===== src/rtl/beta_alu_pkg.sv =====
// rtl/beta_alu_pkg.sv - shared Beta ALU types and constants (state set depends on BETA_DIV_SIGNED_EN)
package beta_alu_pkg;

    localparam int BETA_WIDTH     = 32;
    localparam int BETA_MAX_WIDTH = 128;

    // Sliced down to the instance width for divide-by-zero quotients.
    localparam logic [BETA_MAX_WIDTH-1:0] BETA_ALL_ONES = '1;

`ifdef BETA_DIV_SIGNED_EN
    typedef enum logic [2:0] {IDLE, PRE, DIVIDE, POST, DONE} div_state_t;
`else
    typedef enum logic [1:0] {IDLE, DIVIDE, DONE} div_state_t;
`endif

endpackage


===== src/rtl/beta_div_step.sv =====
// rtl/beta_div_step.sv - one restoring-division step: trial subtract and quotient bit
module beta_div_step #(
    parameter int WIDTH = 32
) (
    input  logic [WIDTH-1:0] rem,
    input  logic             q_msb,
    input  logic [WIDTH-1:0] den,
    output logic [WIDTH-1:0] rem_next,
    output logic             q_bit
);

    logic [WIDTH:0] trial;

    // With rem < den held between steps, trial[WIDTH] is exactly the borrow.
    assign trial    = {rem, q_msb} - {1'b0, den};
    assign q_bit    = ~trial[WIDTH];
    assign rem_next = trial[WIDTH] ? {rem[WIDTH-2:0], q_msb} : trial[WIDTH-1:0];

endmodule


===== src/rtl/beta_div.sv =====
// rtl/beta_div.sv - iterative restoring divider, one quotient bit per cycle; BETA_DIV_SIGNED_EN selects signed operands
module beta_div
    import beta_alu_pkg::*;
#(
    parameter int WIDTH = BETA_WIDTH
) (
    input  logic             clk,
    input  logic             rst_n,
    input  logic             in_valid,
    output logic             in_ready,
    input  logic [WIDTH-1:0] dividend,
    input  logic [WIDTH-1:0] divisor,
    output logic             out_valid,
    input  logic             out_ready,
    output logic [WIDTH-1:0] quotient,
    output logic [WIDTH-1:0] remainder,
    output logic             div_by_zero
);

    localparam int CW = $clog2(WIDTH);
    localparam logic [WIDTH-1:0] DZ_QUOTIENT = BETA_ALL_ONES[WIDTH-1:0];

    div_state_t state, state_next;

    logic [WIDTH-1:0] rem_r, q_r, d_r, dividend_r;
    logic [CW-1:0]    cnt;
    logic             last;
    logic             dz_r;
    logic [WIDTH-1:0] rem_next;
    logic             q_bit;
`ifdef BETA_DIV_SIGNED_EN
    logic             sign_q, sign_r;
`endif

    beta_div_step #(.WIDTH(WIDTH)) u_step (
        .rem      (rem_r),
        .q_msb    (q_r[WIDTH-1]),
        .den      (d_r),
        .rem_next (rem_next),
        .q_bit    (q_bit)
    );

    assign in_ready  = (state == IDLE);
    assign out_valid = (state == DONE);

    always_ff @(posedge clk or negedge rst_n) begin
        if (!rst_n) begin
            state <= IDLE;
        end else begin
            state <= state_next;
        end
    end

    always_comb begin
        state_next = state;
        case (state)
            IDLE: begin
                if (in_valid) begin
`ifdef BETA_DIV_SIGNED_EN
                    state_next = PRE;
`else
                    state_next = DIVIDE;
`endif
                end
            end
`ifdef BETA_DIV_SIGNED_EN
            PRE:    state_next = DIVIDE;
            DIVIDE: if (last) state_next = POST;
            POST:   state_next = DONE;
`else
            DIVIDE: if (last) state_next = DONE;
`endif
            DONE:   if (out_ready) state_next = IDLE;
            default: state_next = IDLE;
        endcase
    end

    always_ff @(posedge clk or negedge rst_n) begin
        if (!rst_n) begin
            rem_r       <= '0;
            q_r         <= '0;
            d_r         <= '0;
            dividend_r  <= '0;
            cnt         <= '0;
            last        <= 1'b0;
            dz_r        <= 1'b0;
            quotient    <= '0;
            remainder   <= '0;
            div_by_zero <= 1'b0;
`ifdef BETA_DIV_SIGNED_EN
            sign_q      <= 1'b0;
            sign_r      <= 1'b0;
`endif
        end else begin
            case (state)
                IDLE: begin
                    if (in_valid) begin
                        rem_r      <= '0;
                        q_r        <= dividend;
                        d_r        <= divisor;
                        dividend_r <= dividend;
                        dz_r       <= (divisor == '0);
                        cnt        <= CW'(WIDTH - 1);
                        last       <= 1'b0;
                    end
                end
`ifdef BETA_DIV_SIGNED_EN
                PRE: begin
                    sign_q <= q_r[WIDTH-1] ^ d_r[WIDTH-1];
                    sign_r <= q_r[WIDTH-1];
                    q_r    <= q_r[WIDTH-1] ? -q_r : q_r;
                    d_r    <= d_r[WIDTH-1] ? -d_r : d_r;
                end
`endif
                DIVIDE: begin
                    if (!last) begin
                        rem_r <= rem_next;
                        q_r   <= {q_r[WIDTH-2:0], q_bit};
                        cnt   <= cnt - 1'b1;
                        last  <= (cnt == '0);
`ifndef BETA_DIV_SIGNED_EN
                    end else begin
                        // Commit cycle: results only ever change on entry to DONE.
                        quotient    <= dz_r ? DZ_QUOTIENT : q_r;
                        remainder   <= dz_r ? dividend_r : rem_r;
                        div_by_zero <= dz_r;
`endif
                    end
                end
`ifdef BETA_DIV_SIGNED_EN
                POST: begin
                    quotient    <= dz_r ? DZ_QUOTIENT : (sign_q ? -q_r : q_r);
                    remainder   <= dz_r ? dividend_r : (sign_r ? -rem_r : rem_r);
                    div_by_zero <= dz_r;
                end
`endif
                default: ;
            endcase
        end
    end

endmodule


===== config.mk =====
export PLATFORM = asap7
export DESIGN_NAME = beta_div
export DESIGN_NICKNAME = d
export VERILOG_FILES = /design/src/rtl/beta_alu_pkg.sv /design/src/rtl/beta_div_step.sv /design/src/rtl/beta_div.sv
export SDC_FILE = /design/constraint.sdc
export NUM_CORES = 1
export LEC_CHECK = 0
export BUFFER_PORTS_ARGS = -buffer_cell BUFx4_ASAP7_75t_R
export CELL_PAD_IN_SITES_DETAIL_PLACEMENT = 0
export CELL_PAD_IN_SITES_GLOBAL_PLACEMENT = 1
export CORE_ASPECT_RATIO = 0.8
export CORE_MARGIN = 3
export CORE_UTILIZATION = 30
export CORNER = TC
export CTS_CLUSTER_SIZE = 28
export DETAILED_ROUTE_END_ITERATION = 7
export PLACE_DENSITY = 0.57
export SYNTH_ARGS = -nofsm -noshare
export SYNTH_HDL_FRONTEND = slang
export SYNTH_SLANG_ARGS = --single-unit

===== constraint.sdc =====
# times in ps, capacitances in fF
create_clock -name clk -period 580 [get_ports clk]
set_clock_uncertainty 15 [all_clocks]
set_input_delay 116 -clock clk [delete_from_list [all_inputs] [get_ports clk]]
set_output_delay 116 -clock clk [all_outputs]
set_load 0.5 [all_outputs]

==> Word-level counts from Yosys, hierarchy flattened <==
Index checks and enable logic that the tools add are counted.
{ "totals": {"register_bits": 202, "latchBits": 0, "ram_bits": 0, "romBits": 0, "input_bits": 68, "out_inout_bits": 67, "word_cells": 48, "memories": 0} }
{ "op_classes": {"addsub": 2, "mul": 0, "n_div": 0, "order_cmp": 0, "n_eq_ne": 6, "shifts": 0, "muxes": 19, "bitwise": 1, "reduce_logical": 9} }
{ "op_table": {"columns": ["cell", "n"], "rows": [
  ["$mux W32", 7],
  ["$pmux W32 S2", 2],
  ["$sub A33 B32 Y33", 1],
  ["$logic_not A32 Y1", 1],
  ["$mux W5", 2],
  ["$pmux W5 S2", 1],
  ["$mux W2", 3],
  ["$ne A2 B2 Y1 const B", 3],
  ["$pmux W2 S3", 1],
  ["$reduce_and A2 Y1", 3],
  ["$reduce_and A3 Y1", 2],
  ["$logic_not A5 Y1", 1],
  ["$sub A5 B1 Y5 const B", 1],
  ["$eq A2 B1 Y1 const B", 1],
  ["$eq A2 B2 Y1 const B", 1],
  ["$logic_not A2 Y1", 1],
  ["$mux W1", 2],
  ["$ne A2 B1 Y1 const B", 1],
  ["$pmux W1 S2", 1],
  ["$reduce_bool A2 Y1", 1],
  ["$not A1 Y1", 1]
]} }

==> Depth between registers and ports, before layout <==
Gate-level depths: netlist (run 1).
{ "logic_depth": {"ltp_word": 4, "mapped_depth": 15, "ltp_nobuf": 14} }

==> Cells and area by module <==
Synthesis (run 1) repeated with hierarchy kept, for this count alone.
{ "hier_totals": {"cells_unflattened": 1320, "area_unflattened_um2": 183.606} }
{ "modules_own_cells": {"columns": ["mod", "instances", "cells_each", "area_each_um2"], "rows": [
  ["beta_div", 1, 867, 133.699],
  ["beta_div_step", 1, 453, 49.907]
]} }

==> Worst setup path before layout (run 1) <==
No wires, ideal clock.
{ "synth_timing": {"kind": "register -> register", "from": "register d_r[0]", "to": "register rem_r[27]", "setup_ps": 8.6, "arrival_ps": 455.9, "required_ps": 556.4, "slack_ps": 100.5, "path_stages_with_launch": 16, "path_buffers": 1, "synth_period_minus_slack_ps": 479.5, "path_cell_list": "DFFASRHQNx1 > INVx1 > NAND2x1 > FAx1 > INVx1 > MAJx2 > MAJx2 > AO21x2 > AO21x2 > AO21x2 > AOI211x1 > XNOR2x2 > BUFx12f > AND2x4 > XNOR2x1 > AO32x2"} }
{ "synth_via": {"elab_chain_cells": 4} }
{ "synth_rtl": {"columns": ["element", "line", "rtl"], "rows": [
  ["from (decl)", "beta_div.sv:25", "logic [WIDTH-1:0] rem_r, q_r, d_r, dividend_r;"],
  ["from (signal assigned)", "beta_div.sv:100", "d_r <= divisor;"],
  ["$sub A33 B32 Y33", "beta_div_step.sv:15", "assign trial = {rem, q_msb} - {1'b0, den};"],
  ["$mux W32", "beta_div_step.sv:17", "assign rem_next = trial[WIDTH] ? {rem[WIDTH-2:0], q_msb} : trial[WIDTH-1:0];"],
  ["$mux W32", "beta_div.sv:116", "if (!last) begin"],
  ["$pmux W32 S2", "beta_div.sv:95", "case (state)"],
  ["to (signal assigned)", "beta_div.sv:117", "rem_r <= rem_next;"],
  ["to (decl)", "beta_div.sv:25", null]
]} }
No other way between the ends. The select of a mux whose other input is x is not followed.
A chain may end at the register's enable or synchronous reset.

==> Final worst setup path (run 1) <==
Ends and elaborated chain as after synthesis.

==> flow_summary.toml, run 1 <==
[flow_run]
drv_cap = 0

[floorplan]
die_y_um = 27.4
die_area_um2 = 894
start_util_pct = 30.5
num_io_pins = 135
coreArea_um2 = 561
rows = 78
die_w_um = 32.7

[critical_path]
cp_num_buf_inv = 3
cp-startpoint = "d_r[0]$_DFFE_PN0P_"
worstPathArrival_ps = 609
rr_startpoint = "d_r[0]$_DFFE_PN0P_"
ff2ff_path_depth = 15
critPathTopFamily = "compound AO/OA/AOI/OAI gates"
reg2reg_to = "rem_r[27]$_DFFE_PN0P_"
start_kind = "register"
worstSetupEndpointType = "register"
cpMaxStageDelayCell = "DFFASRHQNx1"
critPathMostFrequentCell = "AO21x2"
crit_fanout = 25
r2r_slack_ps = 35
crit_type = "reg -> reg"
slowest_delay_ps = 66
cp_cell_sequence = "INVx1, NAND2x1, FAx1, INVx1, MAJx2, MAJx2, AO21x2, AO21x2, AO21x2, AOI211x1, XNOR2x2, BUFx10, AND2x4, XNOR2x1, AO32x2"
required_ps = 644

[synthesis]
yosys.area_share.xor_xnor_pct = 6.25
syn-cell-area_um2 = 171
ys_ff_latch = 202
synth-simple-area-share_pct = 17.1
postSynthCellCount = 1177
ys_warn_count = 1
syn_area_per_cell_um2 = 0.145
synth_fa_ha_area_share_pct = 2.11
async_reset_ff_share_pct = 100
ys.flop_type = "DFFASRHQNx1"
synth_compound_area_share_pct = 23.1
yosysSeqAreaShare_pct = 44.8
yosysUniqueCellTypes = 41
synth_comb_area_leader = "compound AO/OA/AOI/OAI gates"

[cells_and_area]
antennaDiodeCount = 0
multiInputGateArea_um2 = 83.1
seq_area_um2 = 76.6
drive_above_1_share_pct = 31.2
layout_common_cells = "DFFASRHQNx1, TIEHIx1, BUFx4, AO21x1, INVx1"
n_fill_cell = 2851
nets = 1547
syn_to_final_growth_pct = 17.7

[timing]
fin_crit_sh_pct = 94.0
rsz0062_at_grt = "false"
setup_ws_ps = 34.7
slew_headroom_pct = 18.5
report.final.hold_viol_count = 0
fmax_ghz = 1.83
maxSlewViolCount = 0
setup_viol = 0
tightest_slew_ps = 261
finalCriticalPeriod_ps = 545
setup_tns_ps = 0

[clock_tree]
htreeDepth = 1
clkSinkCount = 202
cts_tree = "built"
ctsResizeCount = 0
clk_path_buf_depth = 3
post-cts-setup-buffer-count = 0
cts_buffers = 14
worstSkewPairLatency_ps = 84
cts.clk_slew.worst_paths_ps = 17
cts.root.buffer_cell = "BUFx8"
cts_hold_buf = 0

[grt]
grt_overflow_total = 0
grtUsageTotal_pct = 5.87
grt_pass1_wl_um = 6640
grt_pass1_vias = 10715
grt_max_degree = 88

[worst_hold_path]
hold_path_class = "in -> async"

[detailed_routing]
viasPerCell = 7.21
drtIter0Drc = 400
wl_per_cell_um = 2.70
first_pass_iters = 4
totalWireLength_um = 4530
route.detailed.drc = 0
ant_nets = 0
via_count = 12119

[run_status]
outcome = "finished, final reports clean"

[place]
portBuffers = 134
pre_cts_ws_ps = 41.2
dp_hpwl_um = 3380
globalplace.congestion = 0.551

[power_and_ir_drop]
pwr_density_cell_nw_per_um2 = 15700
leakage_nw = 139
total_power_mw = 3.17
vdd_ir_drop_max_mv = 5.45
==> metrics by stage <==
step	instances	instance area, µm²	hold WS, ps	util (%)
floorplan	1378	180	41.1	-
global placement	1658	196	43.1	34.9
detailed placement	1658	196	43.5	34.9
CTS	1682	201	21.0	35.9
global route	1682	201	8.98	35.9
finish	1682	201	12.2	35.9
==> worst reg2reg max path, stage by stage, from the launching register on <==
cell and delay [ps]:
DFFASRHQNx1 66, INVx1 23, NAND2x1 15, FAx1 33
INVx1 18, MAJx2 31, MAJx2 32, AO21x2 30
AO21x2 30, AO21x2 33, AOI211x1 20, XNOR2x2 54
BUFx10 44, AND2x4 41, XNOR2x1 18, AO32x2 38
==> final cells by class <==
| class | instances | share of cell area, % |
|---|---|---|
| clock inverters | 5 | 0.326 |
| flip-flops and latches | 202 | 38.0 |
| clock buffers | 19 | 2.50 |
| well taps | 196 | 2.84 |
| inverters | 129 | 2.88 |
| multi-input cells | 778 | 41.3 |
| repair buffers | 151 | 7.78 |
| tie cells | 202 | 4.39 |
==> logic make-up (layout without fill, tap and decap cells) <==
logic type,Yosys count,count (layout)
flip-flops,202,202
AND/OR/NAND/NOR,318,318
other,1,202
XOR/XNOR,66,66
adder cells (fa/ha/maj),27,27
buffers and inverters,196,304
AO/OA/AOI/OAI,367,367
==> worst max path at each step <==
stage,endpoint,slack [ps],depth (start not counted)
finish,rem_r[27]$_DFFE_PN0P_,35,15
global route,rem_r[27]$_DFFE_PN0P_,20,15
CTS,rem_r[27]$_DFFE_PN0P_,42,15
detailed placement,rem_r[27]$_DFFE_PN0P_,41,15
global placement,rem_r[27]$_DFFE_PN0P_,45,15
floorplan,rem_r[27]$_DFFE_PN0P_,100,15
==> flip-flops by register name (all words and copies together), names as in the netlist <==
register     count
quotient        32
cnt              5
d_r             32
last             1
dividend_r      32
div_by_zero      1
state            2
remainder       32
q_r             32
dz_r             1
rem_r           32
==> synth_stat cells (all sizes together), types with 9 or more instances <==
library cell	number	area, µm²
AND3	50	4.37
AOI21	69	8.05
OA21	22	2.25
NOR2	57	4.99
OA211	80	9.33
XNOR2	56	9.08
NAND2	89	7.79
NAND3	12	1.92
BUF	67	5.54
OAI21	12	1.40
MAJ	26	3.41
AO32	32	3.78
OR2	9	0.787
DFFASRHQN	202	76.6
OR3	13	1.14
XOR2	10	1.60
INV	129	5.79
AO21	135	11.9
AND2	72	6.53
==> routing by layer <==
metal  track usage [%]  wire, µm  share of wire [%]
M5                1.60       208                4.6
M7                   0         0                  0
M3                11.0      2040                 45
M4                1.76       312                6.9
M2                14.3      1970                 43
M6                   0         0                  0
==> power by group <==
group	leakage, nW	internal (mW)	total [mW]	switching (mW)
sequential	36.2	0.731	0.929	0.199
combinational	94.6	1.03	1.90	0.865
clock	8.28	0.186	0.342	0.157
(Power assumes the default switching activity.)
==> run 2: changes to the inputs <==
--- a/config.mk
+++ b/config.mk
@@ -14,7 +14,9 @@
 export CORNER = TC
 export CTS_CLUSTER_SIZE = 28
 export DETAILED_ROUTE_END_ITERATION = 7
-export PLACE_DENSITY = 0.57
+export PLACE_DENSITY = 0.59
 export SYNTH_ARGS = -nofsm -noshare
 export SYNTH_HDL_FRONTEND = slang
+export SYNTH_HIERARCHICAL = 1
+export SYNTH_MINIMUM_KEEP_SIZE = 0
 export SYNTH_SLANG_ARGS = --single-unit
==> constraint.sdc (replaced) <==
# times in ps, capacitances in fF
create_clock -name clk -period 464 [get_ports clk]
set_clock_uncertainty 15 [all_clocks]
set_input_delay 92.8 -clock clk [delete_from_list [all_inputs] [get_ports clk]]
set_output_delay 92.8 -clock clk [all_outputs]
set_load 0.5 [all_outputs]
==> run 2 against run 1 <==
  * The flow now finishes with violations (negative setup slack)
  * Utilization grew 0.52 points
  * Critical path type unchanged
  * Clock power grew 25%
  * Largest cell class unchanged
  * Sequential power grew 4.8%
  * Area after synthesis grew 7.4%
  * Count of clock-buffer cells in the layout shrank 1
  * Setup slack lost 39 ps
  * Non-clock buffer count grew 81
  * Routed wire length grew 13%
  * Sequential cell count is the same
  * Hold slack lost 3.9 ps
  * Register-to-register slack lost 39 ps
  * Final cell count grew 13%
==> flow_summary.toml, run 2 <==
[clock_tree]
worstSkewPairLatency_ps = 84
clkSinkCount = 202
htreeDepth = 1
cts_buffers = 14
cts.clk_slew.worst_paths_ps = 17
cts.root.buffer_cell = "BUFx8"
clk_path_buf_depth = 3
cts_tree = "built"

[timing]
fmax_ghz = 2.13
rsz0062_at_grt = "true"
tightest_slew_ps = 192
maxSlewViolCount = 0
finalCriticalPeriod_ps = 469
report.final.hold_viol_count = 0
fin_crit_sh_pct = 101
slew_headroom_pct = 40.0
setup_ws_ps = -4.61
setup_viol = 15

[critical_path]
cp-startpoint = "q_r[31]$_DFFE_PN0P_"
r2r_slack_ps = -5
crit_fanout = 6
endpoint = "rem_r[5]$_DFFE_PN0P_"
rr_startpoint = "q_r[31]$_DFFE_PN0P_"
ff2ff_path_depth = 15
worstPathArrival_ps = 518
worstSetupEndpointType = "register"
reg2reg_to = "rem_r[5]$_DFFE_PN0P_"
required_ps = 513
start_kind = "register"
crit_type = "reg -> reg"

[synthesis]
yosysSeqAreaShare_pct = 41.7
synthTopCellsByArea = "DFFASRHQNx1, AO21x1, INVx1"
ys_ff_latch = 202
synth_most_common_cell = "INVx1"
syn_area_per_cell_um2 = 0.139
synth_common_cells = "INVx1, DFFASRHQNx1, AO21x1"
async_reset_ff_share_pct = 100
syn-cell-area_um2 = 184
yosysTopAreaCellShare_pct = 41.7
synth-simple-area-share_pct = 16.1
postSynthCellCount = 1320
synth_fa_ha_area_share_pct = 1.75
yosysTopAreaCell = "DFFASRHQNx1"
ys.flop_type = "DFFASRHQNx1"
yosys.area_share.xor_xnor_pct = 7.32
synth_comb_area_leader = "compound AO/OA/AOI/OAI gates"
ys_warn_count = 33
synth_compound_area_share_pct = 23.6
yosysUniqueCellTypes = 48

[grt]
use_m3_pct = 10.5
grt_pass1_wl_um = 7470
use_m4_pct = 2.18
busiest_layer = "M2"
grt_pass1_vias = 11909
grtUsageTotal_pct = 6.24
grt_max_degree = 68
grt_use_m2_pct = 16.6
grt_overflow_total = 0

[cells_and_area]
antennaDiodeCount = 0
nets = 1759
seq_area_um2 = 76.6
fin_area_um2 = 220
n_fill_cell = 3046
layout_commonest_cell = "INVx1"
fin_util_pct = 36.4
drive_above_1_share_pct = 31.7
instances_no_fill = 1901
multiInputGateArea_um2 = 90.1
layout_common_cells = "INVx1, DFFASRHQNx1, TIEHIx1, AO21x1, BUFx4"
syn_to_final_growth_pct = 19.8

[detailed_routing]
totalWireLength_um = 5130
via_count = 13896
drtIter0Drc = 448
wl_per_cell_um = 2.70
viasPerCell = 7.31
ant_nets = 0
first_pass_iters = 5
route.detailed.drc = 0

[floorplan]
rows = 81
coreArea_um2 = 603
die_area_um2 = 947
die_w_um = 33.7
start_util_pct = 30.4
num_io_pins = 135
die_y_um = 28.1

[place]
dp_hpwl_um = 3890
dp.cells = 1867
pre_cts_ws_ps = -11.3
globalplace.congestion = 0.572
placed_area_um2 = 213
portBuffers = 134

[power_and_ir_drop]
leakage_nw = 163
vdd_ir_drop_max_mv = 4.78
pwr_density_cell_nw_per_um2 = 18600

[run_status]
violations = "negative setup slack"
outcome = "finished with violations"

[flow_run]
drv_cap = 0

[worst_hold_path]
hold_path_class = "in -> async"
==> run 2: cell count changes after synthesis, moves of 16 or more <==
cell,change
INVx1,+94
BUFx2,-25
NOR2x1,-47
OA211x2,-34
OAI21x1,+22
AOI21x1,-28
AO32x1,+28
BUFx6f,+16
AND2x2,+20
AND3x1,+17
==> run 2: kinds of logic (layout without fill, tap and decap cells) <==
logic type	after synthesis	count (layout)
xor gates and xnor gates	82	82
buffers and inverters	300	475
DFF	202	202
other	1	202
adders and majority gates	24	24
AOI/OAI and AO/OA	391	392
and+or+nand+nor	320	321
==> run 2: worst min path at each step <==
| stage | startpoint | end | slack [ps] | cells after the start |
|---|---|---|---|---|
| floorplan | dividend_r[27]$_DFFE_PN0P_ | dividend_r[27]$_DFFE_PN0P_ | 41 | 1 |
| global placement | dividend_r[15]$_DFFE_PN0P_ | dividend_r[15]$_DFFE_PN0P_ | 42 | 1 |
| detailed placement | dividend_r[3]$_DFFE_PN0P_ | dividend_r[3]$_DFFE_PN0P_ | 42 | 1 |
| CTS | rst_n | quotient[5]$_DFFE_PN0P_ | 13 | 2 |
| global route | rst_n | quotient[5]$_DFFE_PN0P_ | 8 | 2 |
| finish | rst_n | quotient[5]$_DFFE_PN0P_ | 8 | 2 |
==> run 2: power breakdown <==
| group | internal (mW) | switching (mW) |
|---|---|---|
| Combinational | 1.43 | 1.26 |
| Sequential | 0.855 | 0.119 |
| Clock | 0.227 | 0.202 |
| Total | 2.51 | 1.59 |
==> run 2: metal layers <==
metal | share of wire, % | wire (µm)
M5 | 3.9 | 198
M4 | 9.5 | 487
M7 | 0 | 0
M6 | 0 | 0
M3 | 40 | 2070
M2 | 46 | 2370
==> run 2: layout make-up <==
| type | count | area share (%) |
|---|---|---|
| flip-flops and latches | 202 | 34.8 |
| clock inverters | 6 | 0.351 |
| well taps | 203 | 2.69 |
| tie cells | 202 | 4.02 |
| inverters | 219 | 4.40 |
| multi-input cells | 819 | 41.0 |
| clock buffers | 18 | 2.21 |
| repair buffers | 232 | 10.5 |
==> run 2: critical path, cell delays in order, from the launching register on <==
cell and delay (ps):
DFFASRHQNx1 63, INVx2 13, INVx2 10, AND2x4 19, FAx1 21, MAJx2 36
OA211x2 32, OR3x1 34, AO21x1 30, AOI21x1 15, BUFx6f 22, AOI21x1 23
BUFx6f 31, OR3x1 29, XNOR2x2 29, AO32x1 23
==> run 2: repair_timing <==
item	in CTS	in global routing
setup endpoints to repair	16	33
hold buffers	1	0
cloned	3	1
hold endpoints to repair	7	0
setup buffers	2	3
resized for setup	5	4
pin swaps	11	21
==> run 2: through the flow <==
step | hold WS, ps | power (mW) | TNS, ps
finish | 8.29 | 4.10 | -34.6
global route | 7.59 | 4.26 | -415
global placement | 41.8 | 3.63 | -16.4
detailed placement | 42.3 | 3.64 | -31.2
CTS | 13.0 | 4.10 | -62.6
floorplan | 40.6 | 3.14 | -29.6
==> run 3: changes to the inputs <==
--- a/config.mk
+++ b/config.mk
@@ -5,6 +5,7 @@
 export SDC_FILE = /design/constraint.sdc
 export NUM_CORES = 1
 export LEC_CHECK = 0
+export ABC_AREA = 1
 export BUFFER_PORTS_ARGS = -buffer_cell BUFx4_ASAP7_75t_R
 export CELL_PAD_IN_SITES_DETAIL_PLACEMENT = 0
 export CELL_PAD_IN_SITES_GLOBAL_PLACEMENT = 1
@@ -14,7 +15,7 @@
 export CORNER = TC
 export CTS_CLUSTER_SIZE = 28
 export DETAILED_ROUTE_END_ITERATION = 7
-export PLACE_DENSITY = 0.59
+export PLACE_DENSITY = 0.6
 export SYNTH_ARGS = -nofsm -noshare
 export SYNTH_HDL_FRONTEND = slang
 export SYNTH_HIERARCHICAL = 1
==> constraint.sdc (replaced) <==
# times in ps, capacitances in fF
create_clock -name clk -period 464 [get_ports clk]
set_clock_uncertainty 15 [all_clocks]
set_input_delay 92.8 -clock clk [delete_from_list [all_inputs] [get_ports clk]]
set_output_delay 92.8 -clock clk [all_outputs]
set_load 10 [all_outputs]
==> run 3 against run 2 <==
  * The flow now finishes without violations
  * Total power rose by 16%
  * Synthesized cell count rose by 10%
  * First-iteration DRC count fell by 52%
  * Sequential share of layout area fell by 0.42 points
  * Design area rose by 1.2%
  * Final cell count rose by 4.6%
  * Sequential cell count did not move
  * Combinational power rose by 21%
  * Critical path type unchanged
==> flow_summary.toml, run 3 <==
[run_status]
outcome = "finished, final reports clean"

[power_and_ir_drop]
sw_frac_of_total_pct = 49.2
clockPowerShare_pct = 8.7
p_sw_mw = 2.34
power_frac_seq_pct = 22.6
pwr_density_cell_nw_per_um2 = 21300
power_frac_comb_pct = 68.7
vdd_ir_drop_max_mv = 5.45
leakage_nw = 146
internal_power_mw = 2.41

[grt]
grtUsageTotal_pct = 5.62
grt_pass1_vias = 11659
grt_pass1_wl_um = 7040
grt_max_degree = 75
grt_overflow_total = 0

[detailed_routing]
first_pass_iters = 4
totalWireLength_um = 4670
ant_nets = 0
viasPerCell = 6.49
route.detailed.drc = 0
wl_per_cell_um = 2.35
drtIter0Drc = 213
via_count = 12905

[floorplan]
die_w_um = 34.2
num_io_pins = 135
die_y_um = 28.6
start_util_pct = 30.7
coreArea_um2 = 623
die_area_um2 = 977
rows = 82

[timing]
setup_ws_ps = 16.5
report.final.hold_viol_count = 0
finalCriticalPeriod_ps = 447
setup_tns_ps = 0
fin_crit_sh_pct = 96.4
slew_headroom_pct = 21.1
tightest_slew_ps = 253
timing.hold.ws_ps = 3.91
setup_viol = 0
rsz0062_at_grt = "false"
fmax_ghz = 2.23
maxSlewViolCount = 0

[critical_path]
critPathMostFrequentCell = "OAI21x1"
ff2ff_path_depth = 11
slowest_delay_ps = 63
start_kind = "register"
worstSetupEndpointType = "register"
cp_cell_sequence = "INVx1, XNOR2x2, AND2x2, AOI21x1, OAI21x1, AOI21x1, OAI21x1, NAND2x2, NAND2x2, OAI21x1, AO22x1"
required_ps = 509
critPathTopFamily = "compound AO/OA/AOI/OAI gates"
crit_fanout = 16
r2r_slack_ps = 17
cp_num_buf_inv = 1
worstPathArrival_ps = 493
crit_type = "reg -> reg"
reg2reg_to = "rem_r[24]$_DFFE_PN0P_"
rr_startpoint = "rem_r[21]$_DFFE_PN0P_"
cpMaxStageDelayCell = "DFFASRHQNx1"

[synthesis]
async_reset_ff_share_pct = 100
yosysSeqAreaShare_pct = 40.1
synth_most_common_cell = "INVx1"
ys_ff_latch = 202
synthTopCellsByArea = "DFFASRHQNx1, NOR2x1, AOI21x1"
syn-cell-area_um2 = 191
yosysUniqueCellTypes = 33
synth_common_cells = "INVx1, DFFASRHQNx1, NOR2x1"
yosysTopAreaCell = "DFFASRHQNx1"
yosysTopAreaCellShare_pct = 40.1
ys_warn_count = 33
syn_area_per_cell_um2 = 0.131
ys.flop_type = "DFFASRHQNx1"
postSynthCellCount = 1456

[clock_tree]
worstSkewPairLatency_ps = 85
post-cts-setup-buffer-count = 0
cts_tree = "built"
cts.root.buffer_cell = "BUFx8"
htreeDepth = 1
cts_buffers = 14
ctsResizeCount = 0
cts_hold_buf = 0
clkSinkCount = 202
cts.clk_slew.worst_paths_ps = 21
clk_path_buf_depth = 3

[flow_run]
drv_cap = 0

[place]
globalplace.congestion = 0.563
pre_cts_ws_ps = 20.8
portBuffers = 134
placed_area_um2 = 217
dp_hpwl_um = 3710

[worst_hold_path]
hold_path_class = "in -> async"

[cells_and_area]
layout_common_cells = "INVx1, DFFASRHQNx1, TIEHIx1, NOR2x1, AO21x1"
layout_commonest_cell = "INVx1"
fin_util_pct = 35.7
drive_above_1_share_pct = 20.8
syn_to_final_growth_pct = 16.5
fin_area_um2 = 223
nets = 1845
antennaDiodeCount = 0
## run 3: cell count changes after synthesis, moves of 26 or more
cell / previous run / this run
NOR2x1: 10 / 175
XNOR2x2: 59 / 25
INVx1: 217 / 279
OR3x1: 28 / 2
AOI21x1: 41 / 125
AO22x1: 2 / 32
AOI22x1: 0 / 32
AND3x1: 67 / 2
AO32x1: 57 / 1
OA211x2: 46 / 0
XOR2x2: 3 / 48
OAI21x1: 34 / 107
## run 3: metal layers
layer	wire, µm	track usage [%]	up-vias	share of wire [%]
M7	0	0	-	0
M6	0	0	0	0
M5	205	1.53	0	4.4
M4	360	1.92	118	7.7
M3	1910	9.45	485	41
M2	2190	14.7	7319	47
M1	-	-	4983	-
## run 3: cell families (layout without fill, tap and decap cells)
logic type | after synthesis | in the layout | share of synthesized area, %
compound gates | 451 | 451 | 26.0
simple gates | 376 | 376 | 17.9
buf+inv | 350 | 475 | 9.54
flops | 202 | 202 | 40.1
xor+xnor | 75 | 75 | 6.31
fa+ha+maj | 1 | 1 | 0.107
other cells | 1 | 202 | 0.0229
## run 3: power by group through the flow
stage	Clock [mW]	Sequential (mW)	Combinational, mW
after floorplan	0	1.06	2.84
after global placement	0	1.09	3.27
after detailed placement	0	1.09	3.27
after CTS	0.422	1.08	3.28
after global routing	0.437	1.09	3.44
final	0.412	1.07	3.26
## run 3: stage by stage
step | instances | total power [mW]
after floorplan | 1657 | 3.90
after global placement | 1964 | 4.36
after detailed placement | 1964 | 4.36
after CTS | 1986 | 4.78
after global routing | 1988 | 4.97
final | 1988 | 4.74
## run 3: final cells by class
type | count | area (µm²)
Clock buffer | 19 | 4.93
Sequential cell | 202 | 76.6
Tie cell | 202 | 8.84
Inverter | 283 | 12.5
Multi-Input combinational cell | 903 | 96.2
Clock inverter | 3 | 0.233
Timing Repair Buffer | 170 | 17.4
Tap cell | 206 | 6.01
Fill cell | 3125 | 400
## run 3: how the worst max path moves through the flow
stage / start / to / depth (start not counted)
floorplan: q_r[31]$_DFFE_PN0P_ / q_r[0]$_DFFE_PN0P_ / 14
global placement: rem_r[22]$_DFFE_PN0P_ / rem_r[2]$_DFFE_PN0P_ / 11
detailed placement: rem_r[21]$_DFFE_PN0P_ / rem_r[0]$_DFFE_PN0P_ / 11
CTS: rem_r[21]$_DFFE_PN0P_ / rem_r[9]$_DFFE_PN0P_ / 11
global route: rem_r[21]$_DFFE_PN0P_ / rem_r[24]$_DFFE_PN0P_ / 11
finish: rem_r[21]$_DFFE_PN0P_ / rem_r[24]$_DFFE_PN0P_ / 11
